<file path="src/rtl/ssd_scan_sequencer_if.sv">
// Display-scan bundle: staged BCD digits and controls in, digit select and nibble out.
interface ssd_scan_sequencer_if;
  logic [3:0] in3;
  logic [3:0] in2;
  logic [3:0] in1;
  logic [3:0] in0;
  logic       load;
  logic [3:0] digit_en;
  logic       lz_blank;
  logic [3:0] ssd_ctl;
  logic [3:0] ssd_in;
  logic       load_ack;
  logic       frame_done;

  modport master (
    output in3, in2, in1, in0, load, digit_en, lz_blank,
    input  ssd_ctl, ssd_in, load_ack, frame_done
  );

  modport slave (
    input  in3, in2, in1, in0, load, digit_en, lz_blank,
    output ssd_ctl, ssd_in, load_ack, frame_done
  );
endinterface

</file>
<file path="src/rtl/ssd_scan_sequencer.sv">
// 4-digit seven-segment scan controller: refresh divider, frame-synchronous double buffer,
// inter-digit blanking, digit mask and leading-zero suppression; all outputs 1-cycle registered.
module ssd_scan_sequencer #(
  parameter int SCAN_DIV  = 50000,
  parameter int BLANK_CYC = 1000
) (
  input logic                 clk,
  input logic                 rst_n,
  ssd_scan_sequencer_if.slave bus
);
  localparam logic [15:0] CNT_LAST = 16'(SCAN_DIV - 1);
  localparam logic [15:0] BLANK    = 16'(BLANK_CYC);

  logic [15:0]      cnt_q, cnt_d;
  logic [1:0]       idx_q, idx_d;
  logic [3:0][3:0]  stage_q, stage_d;
  logic [3:0][3:0]  disp_q, disp_d;
  logic             pending_q, pending_d;
  logic [3:0]       ssd_ctl_q, ssd_ctl_d;
  logic [3:0]       ssd_in_q, ssd_in_d;
  logic             load_ack_q, load_ack_d;
  logic             frame_done_q, frame_done_d;
  logic             wrap, boundary, suppressed, lit;

  always_comb begin
    wrap      = (cnt_q == CNT_LAST);
    boundary  = wrap && (idx_q == 2'd3);
    cnt_d     = wrap ? 16'd0 : cnt_q + 16'd1;
    idx_d     = wrap ? idx_q + 2'd1 : idx_q;
    stage_d   = bus.load ? {bus.in3, bus.in2, bus.in1, bus.in0} : stage_q;
    // A load on the boundary re-arms pending for the value it just wrote.
    pending_d = bus.load | (pending_q & ~boundary);
    disp_d    = (boundary && pending_q) ? stage_q : disp_q;

    suppressed = 1'b0;
    if (bus.lz_blank) begin
      case (idx_q)
        2'd1:    suppressed = (disp_q[3:1] == '0);
        2'd2:    suppressed = (disp_q[3:2] == '0);
        2'd3:    suppressed = (disp_q[3] == 4'h0);
        default: suppressed = 1'b0;
      endcase
    end
    lit = bus.digit_en[idx_q] && !suppressed;

    ssd_in_d     = lit ? disp_q[idx_q] : 4'h0;
    ssd_ctl_d    = (lit && cnt_q >= BLANK) ? ~(4'b0001 << idx_q) : 4'b1111;
    load_ack_d   = boundary && pending_q;
    frame_done_d = boundary;
  end

  always_ff @(posedge clk) begin
    if (!rst_n) begin
      cnt_q        <= '0;
      idx_q        <= '0;
      stage_q      <= '0;
      disp_q       <= '0;
      pending_q    <= 1'b0;
      ssd_ctl_q    <= 4'b1111;
      ssd_in_q     <= 4'h0;
      load_ack_q   <= 1'b0;
      frame_done_q <= 1'b0;
    end else begin
      cnt_q        <= cnt_d;
      idx_q        <= idx_d;
      stage_q      <= stage_d;
      disp_q       <= disp_d;
      pending_q    <= pending_d;
      ssd_ctl_q    <= ssd_ctl_d;
      ssd_in_q     <= ssd_in_d;
      load_ack_q   <= load_ack_d;
      frame_done_q <= frame_done_d;
    end
  end

  assign bus.ssd_ctl    = ssd_ctl_q;
  assign bus.ssd_in     = ssd_in_q;
  assign bus.load_ack   = load_ack_q;
  assign bus.frame_done = frame_done_q;
endmodule

</file>
<file path="src/flat_wrapper.sv">
// flat-port wrapper written by rule: the top's interface ports become plain ports
module ssd_scan_sequencer_flat 
#(
  parameter int SCAN_DIV  = 50000,
  parameter int BLANK_CYC = 1000
)
  (clk, rst_n, bus_in3, bus_in2, bus_in1, bus_in0, bus_load, bus_digit_en, bus_lz_blank, bus_ssd_ctl, bus_ssd_in, bus_load_ack, bus_frame_done);
  ssd_scan_sequencer_if bus_i ();
  input logic clk;
  input logic rst_n;
  input wire logic [$bits(bus_i.in3)-1:0] bus_in3;
  input wire logic [$bits(bus_i.in2)-1:0] bus_in2;
  input wire logic [$bits(bus_i.in1)-1:0] bus_in1;
  input wire logic [$bits(bus_i.in0)-1:0] bus_in0;
  input wire logic [$bits(bus_i.load)-1:0] bus_load;
  input wire logic [$bits(bus_i.digit_en)-1:0] bus_digit_en;
  input wire logic [$bits(bus_i.lz_blank)-1:0] bus_lz_blank;
  output wire logic [$bits(bus_i.ssd_ctl)-1:0] bus_ssd_ctl;
  output wire logic [$bits(bus_i.ssd_in)-1:0] bus_ssd_in;
  output wire logic [$bits(bus_i.load_ack)-1:0] bus_load_ack;
  output wire logic [$bits(bus_i.frame_done)-1:0] bus_frame_done;
  assign bus_i.in3 = bus_in3;
  assign bus_i.in2 = bus_in2;
  assign bus_i.in1 = bus_in1;
  assign bus_i.in0 = bus_in0;
  assign bus_i.load = bus_load;
  assign bus_i.digit_en = bus_digit_en;
  assign bus_i.lz_blank = bus_lz_blank;
  assign bus_ssd_ctl = bus_i.ssd_ctl;
  assign bus_ssd_in = bus_i.ssd_in;
  assign bus_load_ack = bus_i.load_ack;
  assign bus_frame_done = bus_i.frame_done;
  ssd_scan_sequencer #(.SCAN_DIV(SCAN_DIV), .BLANK_CYC(BLANK_CYC)) u_core (.clk(clk), .rst_n(rst_n), .bus(bus_i));
endmodule
</file>
<file path="config.mk">
export PLATFORM = asap7
export DESIGN_NAME = ssd_scan_sequencer_flat
export DESIGN_NICKNAME = d
export VERILOG_FILES = /design/src/rtl/ssd_scan_sequencer_if.sv /design/src/rtl/ssd_scan_sequencer.sv /design/src/flat_wrapper.sv
export SDC_FILE = /design/constraint.sdc
export NUM_CORES = 1
export LEC_CHECK = 0
export ABC_AREA = 0
export BUFFER_PORTS_ARGS = -buffer_cell BUFx2_ASAP7_75t_R
export CAP_MARGIN = 30
export CORE_MARGIN = 1
export CORE_UTILIZATION = 58
export CORNER = TC
export CTS_CLUSTER_SIZE = 16
export DETAILED_ROUTE_END_ITERATION = 10
export PLACE_DENSITY = 0.91
export SKIP_CTS_REPAIR_TIMING = 1
export SLEW_MARGIN = 5
export SYNTH_ARGS = -nofsm -noshare
export SYNTH_HDL_FRONTEND = slang
export SYNTH_SLANG_ARGS = --single-unit
</file>
<file path="constraint.sdc">
# times in ps, capacitances in fF
create_clock -name clk -period 375 [get_ports clk]
set_input_delay 75 -clock clk [delete_from_list [all_inputs] [get_ports clk]]
set_output_delay 75 -clock clk [all_outputs]
set_load 2 [all_outputs]
</file>
==> results.cfg, run 1 <==
[yosys]
synth-async-reset-ratio_pct = 0
ys_top_cells_by_area = DFFHQNx1 (44%), OA211x2 (8.4%), NAND2x1 (6.3%), AOI221x1 (5.0%), AND2x2 (4.5%)
synth_largest_area_cell = DFFHQNx1
ys_ff_latch = 61
ys_seq_area_share_pct = 43.9
synth_cell_types = 29
yosysWarnings = 1
yosysTopAreaCellShare_pct = 43.9
synth.cell_area_um2 = 40.5
yosysMostFrequentCell = DFFHQNx1
avgSynthCellArea_um2 = 0.142
synthTopCellsByCount = DFFHQNx1 (61), INVx1 (31), NAND2x1 (29), OA211x2 (29), AND2x2 (21)
synth-main-ff-cell = DFFHQNx1
netlist_instances = 286
synth_nets = 310

[global_route]
grt_pass1_wl_um = 1070
grt_pass1_vias = 2490
overflow = 0
grt_max_degree = 34
grtUsageTotal_pct = 7.67

[worst_setup_path]
cp-end-kind = flop
cp-start-kind = flop
worstPathArrival_ps = 389
required_ps = 438
path_max_fanout = 14
critPathKind = flop to flop

[timing]
relSlewSlack_pct = 67.1
hold_viol_final = 0
finalCritPeriodShare_pct = 86.8
tightest_slew_ps = 105
fmax_ghz = 3.07
finalSetupTns_ps = 0
setup_violations = 0
grt_setup_unrepaired = false
period_needed_ps = 326
slew_violations = 0
clock-skew-final_ps = 5.32

[outcome]
outcome = completed

[floorplan]
initial_utilization_pct = 60.1
die_y_um = 10.4
die_w_um = 10.4
io_pins = 34
coreArea_um2 = 67.4
rows = 30
die_area_um2 = 107

[pwr]
leakage_nw = 39.9
vdd_ir_drop_max_uv = 2630
powerDensity_nw_per_um2 = 9350

[finish]
diodes = 0
drive_gt1_share_pct = 36.3
postLayoutCoreUtil_pct = 68.1
syn2layout_area_growth_pct = 13.3
fillers = 323
num-nets-final = 339

[drt]
initialDrtViolationCount = 48
first_pass_iters = 3
wirelength_um = 660
drc = 0
num_vias = 2692
ant_nets = 0
viasPerCell = 7.08
wl_per_cell_um = 1.74

[cts]
clkLatencyLatePin_ps = 62
clk_pin_slew_worst_paths_ps = 34
cts_tree = built
cts_sinks = 61
root_buffer = BUFx2
htree_num_levels = 3
cts_buffer_depth = 2
cts_inserted_buffers = 9

[place]
port_buffers = 33
place_hpwl_um = 480
routabilityCongestion = 0.562

[job]
drv_cap = 0

[min_path]
min_path_type = input pin to flop
==> path summary, 6_finish.rpt <==
kind	start	to	slack (ps)	depth (start not counted)
worst max-delay path	u_core.cnt_q[10]$_SDFF_PP0_	u_core.cnt_q[9]$_SDFF_PP0_	49	4
worst min-delay path	bus_in3[1]	u_core.stage_q[13]$_SDFFE_PN0P_	38	2
worst max register to register	u_core.cnt_q[10]$_SDFF_PP0_	u_core.cnt_q[9]$_SDFF_PP0_	49	4
worst min register to register	u_core.disp_q[6]$_SDFFE_PN0P_	u_core.disp_q[6]$_SDFFE_PN0P_	61	1
==> per-stage QoR <==
stage / hold slack (ps) / setup WS (ps) / cell area [um2] / total power [mW] / cells
floorplan: 59.0 / 87.7 / 40.5 / 0.227 / 286
global placement: 61.0 / 61.1 / 43.3 / 0.232 / 364
detailed placement: 61.4 / 55.7 / 43.3 / 0.232 / 364
CTS: 36.3 / 53.7 / 45.9 / 0.429 / 380
global route: 32.0 / 43.7 / 45.9 / 0.436 / 380
finish: 38.5 / 49.5 / 45.9 / 0.429 / 380
==> report_power, final <==
| group | leakage [nW] | switching [mW] | internal, mW |
|---|---|---|---|
| registers | 13.5 | 0.00428 | 0.195 |
| logic | 22.9 | 0.0109 | 0.0131 |
| clock network | 3.59 | 0.0739 | 0.131 |
| total | 39.9 | 0.0891 | 0.340 |
==> cells by family (layout without fill, tap and decap cells) <==
family          count (synthesis)  count (layout)  share of synthesized area (%)
simple gates                  105             105                           24.5
compound gates                 65              65                           22.2
flops                          61              61                           43.9
buf+inv                        51              85                           7.78
xor+xnor                        4               4                           1.58
==> layout make-up <==
cell class | count | area, um2 | share of cell area, %
tap | 60 | 1.75 | 3.82
sequential | 61 | 17.8 | 38.8
clock inverter | 1 | 0.0729 | 0.159
multi-input combinational | 174 | 19.6 | 42.6
timing repair buffer | 38 | 2.84 | 6.20
inverter | 31 | 1.36 | 2.96
clock buffer | 15 | 2.49 | 5.44
==> state kept, by name, summed over array words and instances (netlist names) <==
register	flops
u_core.bus.frame_done	1
u_core.bus.load_ack	1
u_core.bus.ssd_ctl	4
u_core.bus.ssd_in	4
u_core.cnt_q	16
u_core.disp_q	16
u_core.idx_q	2
u_core.pending_q	1
u_core.stage_q	16
==> layer usage <==
metal / up-vias / GRT usage [%] / share of wire (%) / wire, um
M1: 1086 / - / - / -
M2: 1431 / 15.8 / 38 / 254
M3: 154 / 15.3 / 49 / 322
M4: 21 / 3.38 / 9.5 / 63
M5: 0 / 2.94 / 2.9 / 19
M6: 0 / 0 / 0 / 0
M7: - / 0 / 0 / 0
==> critical path, stage by stage, from the launching register on <==
cell and delay, ps:
DFFHQNx1 77, AND4x1 46, AND5x1 79, AOI21x1 60, OA211x2 62
==> layout by cell type, fill, tap and decap left out, types with 4 or more instances in the layout <==
cell,n
OAI21x1,7
BUFx2,42
AOI21x1,4
DFFHQNx1,61
AND3x1,13
OA211x2,29
INVx1,31
AND2x2,21
AOI221x1,10
OR4x1,7
NAND2x1,29
BUFx3,5
AOI211x1,6
OR5x1,7
OR3x1,9
AND5x1,10
Power figures use the tool's default switching activity.
==> inputs of run 2 (changes only) <==
Settings changed: ABC_AREA 0 to 1, CORE_UTILIZATION 58 to 45, CTS_BUF_LIST set to BUFx4_ASAP7_75t_R, PLACE_DENSITY 0.91 to 0.76.
==> results.cfg, run 2 <==
[worst_setup_path]
r2r-end = u_core.disp_q[15]$_SDFFE_PN0P_
crit_end = u_core.disp_q[15]$_SDFFE_PN0P_
crit_family = simple AND/OR/NAND/NOR gates
worst-path-stages = 5
required_ps = 431
slowest_stage = DFFHQNx1
r2r_slack_ps = 82
critPathMaxStageDelay_ps = 97
cp-end-kind = flop
reg2reg_from = u_core.idx_q[1]$_SDFFE_PN0P_
critPathKind = flop to flop
path_buf_inv = 1
path_max_fanout = 18
cp-start-kind = flop
path_cells = NOR2x2 > INVx2 > NOR3x2 > NAND3x1 > AOI21x1
cp-startpoint = u_core.idx_q[1]$_SDFFE_PN0P_
reg2reg_depth = 5
worstPathArrival_ps = 349

[cts]
clkLatencyLatePin_ps = 62
clk_pin_slew_worst_paths_ps = 23
cts_inserted_buffers = 9
cts_tree = built
htree_num_levels = 3
root_buffer = BUFx4
cts_sinks = 61
cts_buffer_depth = 2

[timing]
grt_setup_unrepaired = false
fmax_ghz = 3.41
finalCritPeriodShare_pct = 78.2
hold_viol_final = 0
slew_violations = 0
tightest_slew_ps = 209
hold_slack_ps = 33.5
relSlewSlack_pct = 34.7
setup_violations = 0
clock-skew-final_ps = 3.80
period_needed_ps = 293
finalSetupTns_ps = 0

[yosys]
netlist_instances = 356
synth-main-ff-cell = DFFHQNx1
synth_largest_area_cell = DFFHQNx1
synth.cell_area_um2 = 48.2
ys_ff_latch = 61
synth_compound_area_share_pct = 21.7
avgSynthCellArea_um2 = 0.135
ys_seq_area_share_pct = 36.9
ys_top_cells_by_area = DFFHQNx1 (37%), NAND3x1 (8.3%), OA21x2 (7.4%), INVx1 (6.0%), AOI21x1 (5.6%)
synth_nets = 380
yosys.area_share.simple_pct = 30.0
synth_comb_area_leader = simple AND/OR/NAND/NOR gates
synth-async-reset-ratio_pct = 0
synth_cell_types = 36
yosysMostFrequentCell = INVx1
synthTopCellsByCount = INVx1 (66), DFFHQNx1 (61), OA21x2 (35)
yosysTopAreaCellShare_pct = 36.9
synth_xor_area_share_pct = 0.666
yosysWarnings = 1
synthAdderAreaFrac_pct = 0

[drt]
viasPerCell = 5.89
drc = 0
wirelength_um = 680
first_pass_iters = 3
num_vias = 2761
initialDrtViolationCount = 78
ant_nets = 0
wl_per_cell_um = 1.45

[global_route]
grt_pass1_wl_um = 1160
grt_pass1_vias = 2719
grtUsageTotal_pct = 5.93
overflow = 0
grt_max_degree = 23

[finish]
largestRegisters = u_core.cnt_q: 16 flops, u_core.disp_q: 16 flops, u_core.stage_q: 16 flops
layout_commonest_cell = INVx1
drive_gt1_share_pct = 34.4
seqCellArea_um2 = 17.8
most-common-layout-cells = INVx1 (66), DFFHQNx1 (61), OA21x2 (35)
diodes = 0
postLayoutCoreUtil_pct = 49.8
multi_input_area_um2 = 25.2
fillers = 538
syn2layout_area_growth_pct = 9.47
num-nets-final = 412

[floorplan]
rows = 38
io_pins = 34
die_y_um = 12.3
initial_utilization_pct = 45.5
die_area_um2 = 152
die_w_um = 12.3
coreArea_um2 = 106

[pwr]
power_mw = 0.360
powerDensity_nw_per_um2 = 6820
leakage_nw = 45.1
vdd_ir_drop_max_uv = 2110

[min_path]
min_path_type = input pin to flop

[place]
place_hpwl_um = 533
port_buffers = 33
routabilityCongestion = 0.526

[outcome]
outcome = completed

[job]
drv_cap = 0
## run 2: how the worst min path moves through the flow
stage / start / to / slack [ps] / depth (start not counted)
after detailed placement: u_core.disp_q[2]$_SDFFE_PN0P_ / u_core.disp_q[2]$_SDFFE_PN0P_ / 65 / 3
final: bus_in0[1] / u_core.stage_q[1]$_SDFFE_PN0P_ / 33 / 2
after global placement: u_core.disp_q[2]$_SDFFE_PN0P_ / u_core.disp_q[2]$_SDFFE_PN0P_ / 65 / 3
after global routing: bus_in0[1] / u_core.stage_q[1]$_SDFFE_PN0P_ / 29 / 2
after CTS: bus_in0[1] / u_core.stage_q[1]$_SDFFE_PN0P_ / 32 / 2
after floorplan: u_core.disp_q[2]$_SDFFE_PN0P_ / u_core.disp_q[2]$_SDFFE_PN0P_ / 62 / 3
## run 2: final cells by class
| class | count | area share (%) |
|---|---|---|
| repair buffers | 35 | 4.89 |
| inverters | 73 | 6.47 |
| clock buffers | 9 | 1.74 |
| multi-input cells | 208 | 47.8 |
| flip-flops and latches | 61 | 33.7 |
| clock inverters | 7 | 1.16 |
| well taps | 76 | 4.20 |
## run 2: routing by layer
layer	up-vias	routed length (um)	track usage [%]
M1	1198	-	-
M2	1455	291	13.4
M3	85	321	11.3
M4	23	42	1.93
M5	0	24	2.46
M6	0	0	0
M7	-	0	0
## run 2: logic make-up after synthesis
family | count (synthesis)
simple gates | 114
buf+inv | 87
flops | 61
xor+xnor | 2
compound gates | 92
## run 2: through the flow
stage / setup WS [ps] / std cells / cell area [um2]
after detailed placement: 85.3 / 453 / 51.2
after floorplan: 127 / 356 / 48.2
after CTS: 85.3 / 469 / 52.7
after global routing: 71.8 / 469 / 52.7
final: 81.7 / 469 / 52.7
after global placement: 89.0 / 453 / 51.2
## run 2: power breakdown
| part | leakage (nW) | switching [mW] | total [mW] | internal, mW |
|---|---|---|---|---|
| clock network | 1.79 | 0.0795 | 0.132 | 0.0525 |
| logic | 29.8 | 0.0170 | 0.0298 | 0.0129 |
| registers | 13.5 | 0.00207 | 0.198 | 0.196 |
| total | 45.1 | 0.0985 | 0.360 | 0.261 |
==> inputs of run 3 (changes only) <==
Clock period 375 ps to 295 ps, I/O delays scaled along.
==> results.cfg, run 3 (synthesis gave the netlist of run 2 again) <==
[cts]
clk_pin_slew_worst_paths_ps = 24
htree_num_levels = 3
cts_buffer_depth = 2
cts_inserted_buffers = 9
root_buffer = BUFx4
cts_tree = built
cts_sinks = 61
clkLatencyLatePin_ps = 63

[global_route]
grtUsageTotal_pct = 5.93
overflow = 0
grt_pass1_vias = 2691
grt_max_degree = 19
grt_pass1_wl_um = 1170

[timing]
finalCritPeriodShare_pct = 93.6
period_needed_ps = 276
setup_violations = 0
fmax_ghz = 3.62
clock-skew-final_ps = 4.09
hold_viol_final = 0
tightest_slew_ps = 114
finalSetupTns_ps = 0
relSlewSlack_pct = 64.4
grt_setup_unrepaired = false
slew_violations = 0

[outcome]
outcome = completed

[finish]
drive_gt1_share_pct = 35.7
fillers = 517
syn2layout_area_growth_pct = 11.0
diodes = 0
multi_input_area_um2 = 25.2
postLayoutCoreUtil_pct = 50.6
most-common-layout-cells = INVx1 (66), DFFHQNx1 (61), OA21x2 (35)
num-nets-final = 420
largestRegisters = u_core.cnt_q: 16 flops, u_core.disp_q: 16 flops, u_core.stage_q: 16 flops
seqCellArea_um2 = 17.8
layout_commonest_cell = INVx1

[drt]
drc = 0
wirelength_um = 686
num_vias = 2867
wl_m2_um = 313
ant_nets = 0
initialDrtViolationCount = 11
first_pass_iters = 3
viasPerCell = 6.01
wl_per_cell_um = 1.44
wl_m4_um = 46
wl_m3_um = 303

[worst_setup_path]
critPathMostFrequentCell = NOR2x2
critPathMaxStageDelay_ps = 93
required_ps = 344
path_max_fanout = 9
worst-path-stages = 5
path_buf_inv = 0
critPathKind = flop to flop
cp-start-kind = flop
cp-end-kind = flop
reg2reg_depth = 5
worstPathArrival_ps = 325
crit_family = simple AND/OR/NAND/NOR gates
slowest_stage = DFFHQNx1
path_cells = NOR2x2 > AO22x2 > OAI21x1 > NOR2x2 > NAND3x1

[floorplan]
coreArea_um2 = 106
initial_utilization_pct = 45.5
rows = 38
die_w_um = 12.3
io_pins = 34
die_y_um = 12.3
die_area_um2 = 152

[pwr]
power_mw = 0.457
powerDensity_nw_per_um2 = 8550
leakage_nw = 46.6
vdd_ir_drop_max_uv = 3330

[place]
port_buffers = 33
routabilityCongestion = 0.529
place_hpwl_um = 536

[job]
drv_cap = 0

[min_path]
min_path_cells = 2
min_path_type = input pin to flop
-- run 3: cell types whose count changed in the layout (fill, tap and decap cells not counted), sizes merged --
cell and delta:
BUF +8
-- run 3: stage by stage --
stage          setup WS [ps]  hold slack [ps]  std cells  cell area (um2)
3_5_place_dp            20.6             64.7        461             52.0
2_1_floorplan           47.0             61.7        356             48.2
3_3_place_gp            25.8             64.5        461             52.0
6_report                18.8             16.1        477             53.5
4_1_cts                 19.2             14.9        477             53.5
5_1_grt                 9.13             11.6        477             53.5
-- run 3: metal layers --
metal,global-route usage (%),up-vias,share of wire (%)
M6,0,0,0
M2,14.4,1541,46
M3,10.4,89,44
M7,0,-,0
M1,-,1214,-
M5,2.49,0,3.2
M4,2.01,23,6.7
-- run 3: area by class of cell --
cell class | count | area share (%)
flip-flops and latches | 61 | 33.3
well taps | 76 | 4.14
clock inverters | 7 | 1.14
multi-input cells | 208 | 47.1
repair buffers | 43 | 6.24
clock buffers | 9 | 1.72
inverters | 73 | 6.38
-- run 3: worst paths after layout --
path                                            to  slack [ps]                     startpoint
setup / recovery  u_core.bus.ssd_ctl[1]$_SDFF_PN1_          19   u_core.idx_q[1]$_SDFFE_PN0P_
hold / removal      u_core.stage_q[3]$_SDFFE_PN0P_          16                     bus_in0[3]
setup reg to reg  u_core.bus.ssd_ctl[1]$_SDFF_PN1_          19   u_core.idx_q[1]$_SDFFE_PN0P_
hold reg to reg      u_core.disp_q[2]$_SDFFE_PN0P_          64  u_core.disp_q[2]$_SDFFE_PN0P_
-- run 3: report_power, final --
group / switching (mW) / internal [mW]
sequential: 0.00261 / 0.249
combinational: 0.0218 / 0.0174
clock: 0.101 / 0.0662
total: 0.125 / 0.332
-- run 3: worst reg2reg max path, stage delays in order, from the launching register on --
cell and delay, ps:
DFFHQNx1 93, NOR2x2 49, AO22x2 38, OAI21x1 32, NOR2x2 32, NAND3x1 19
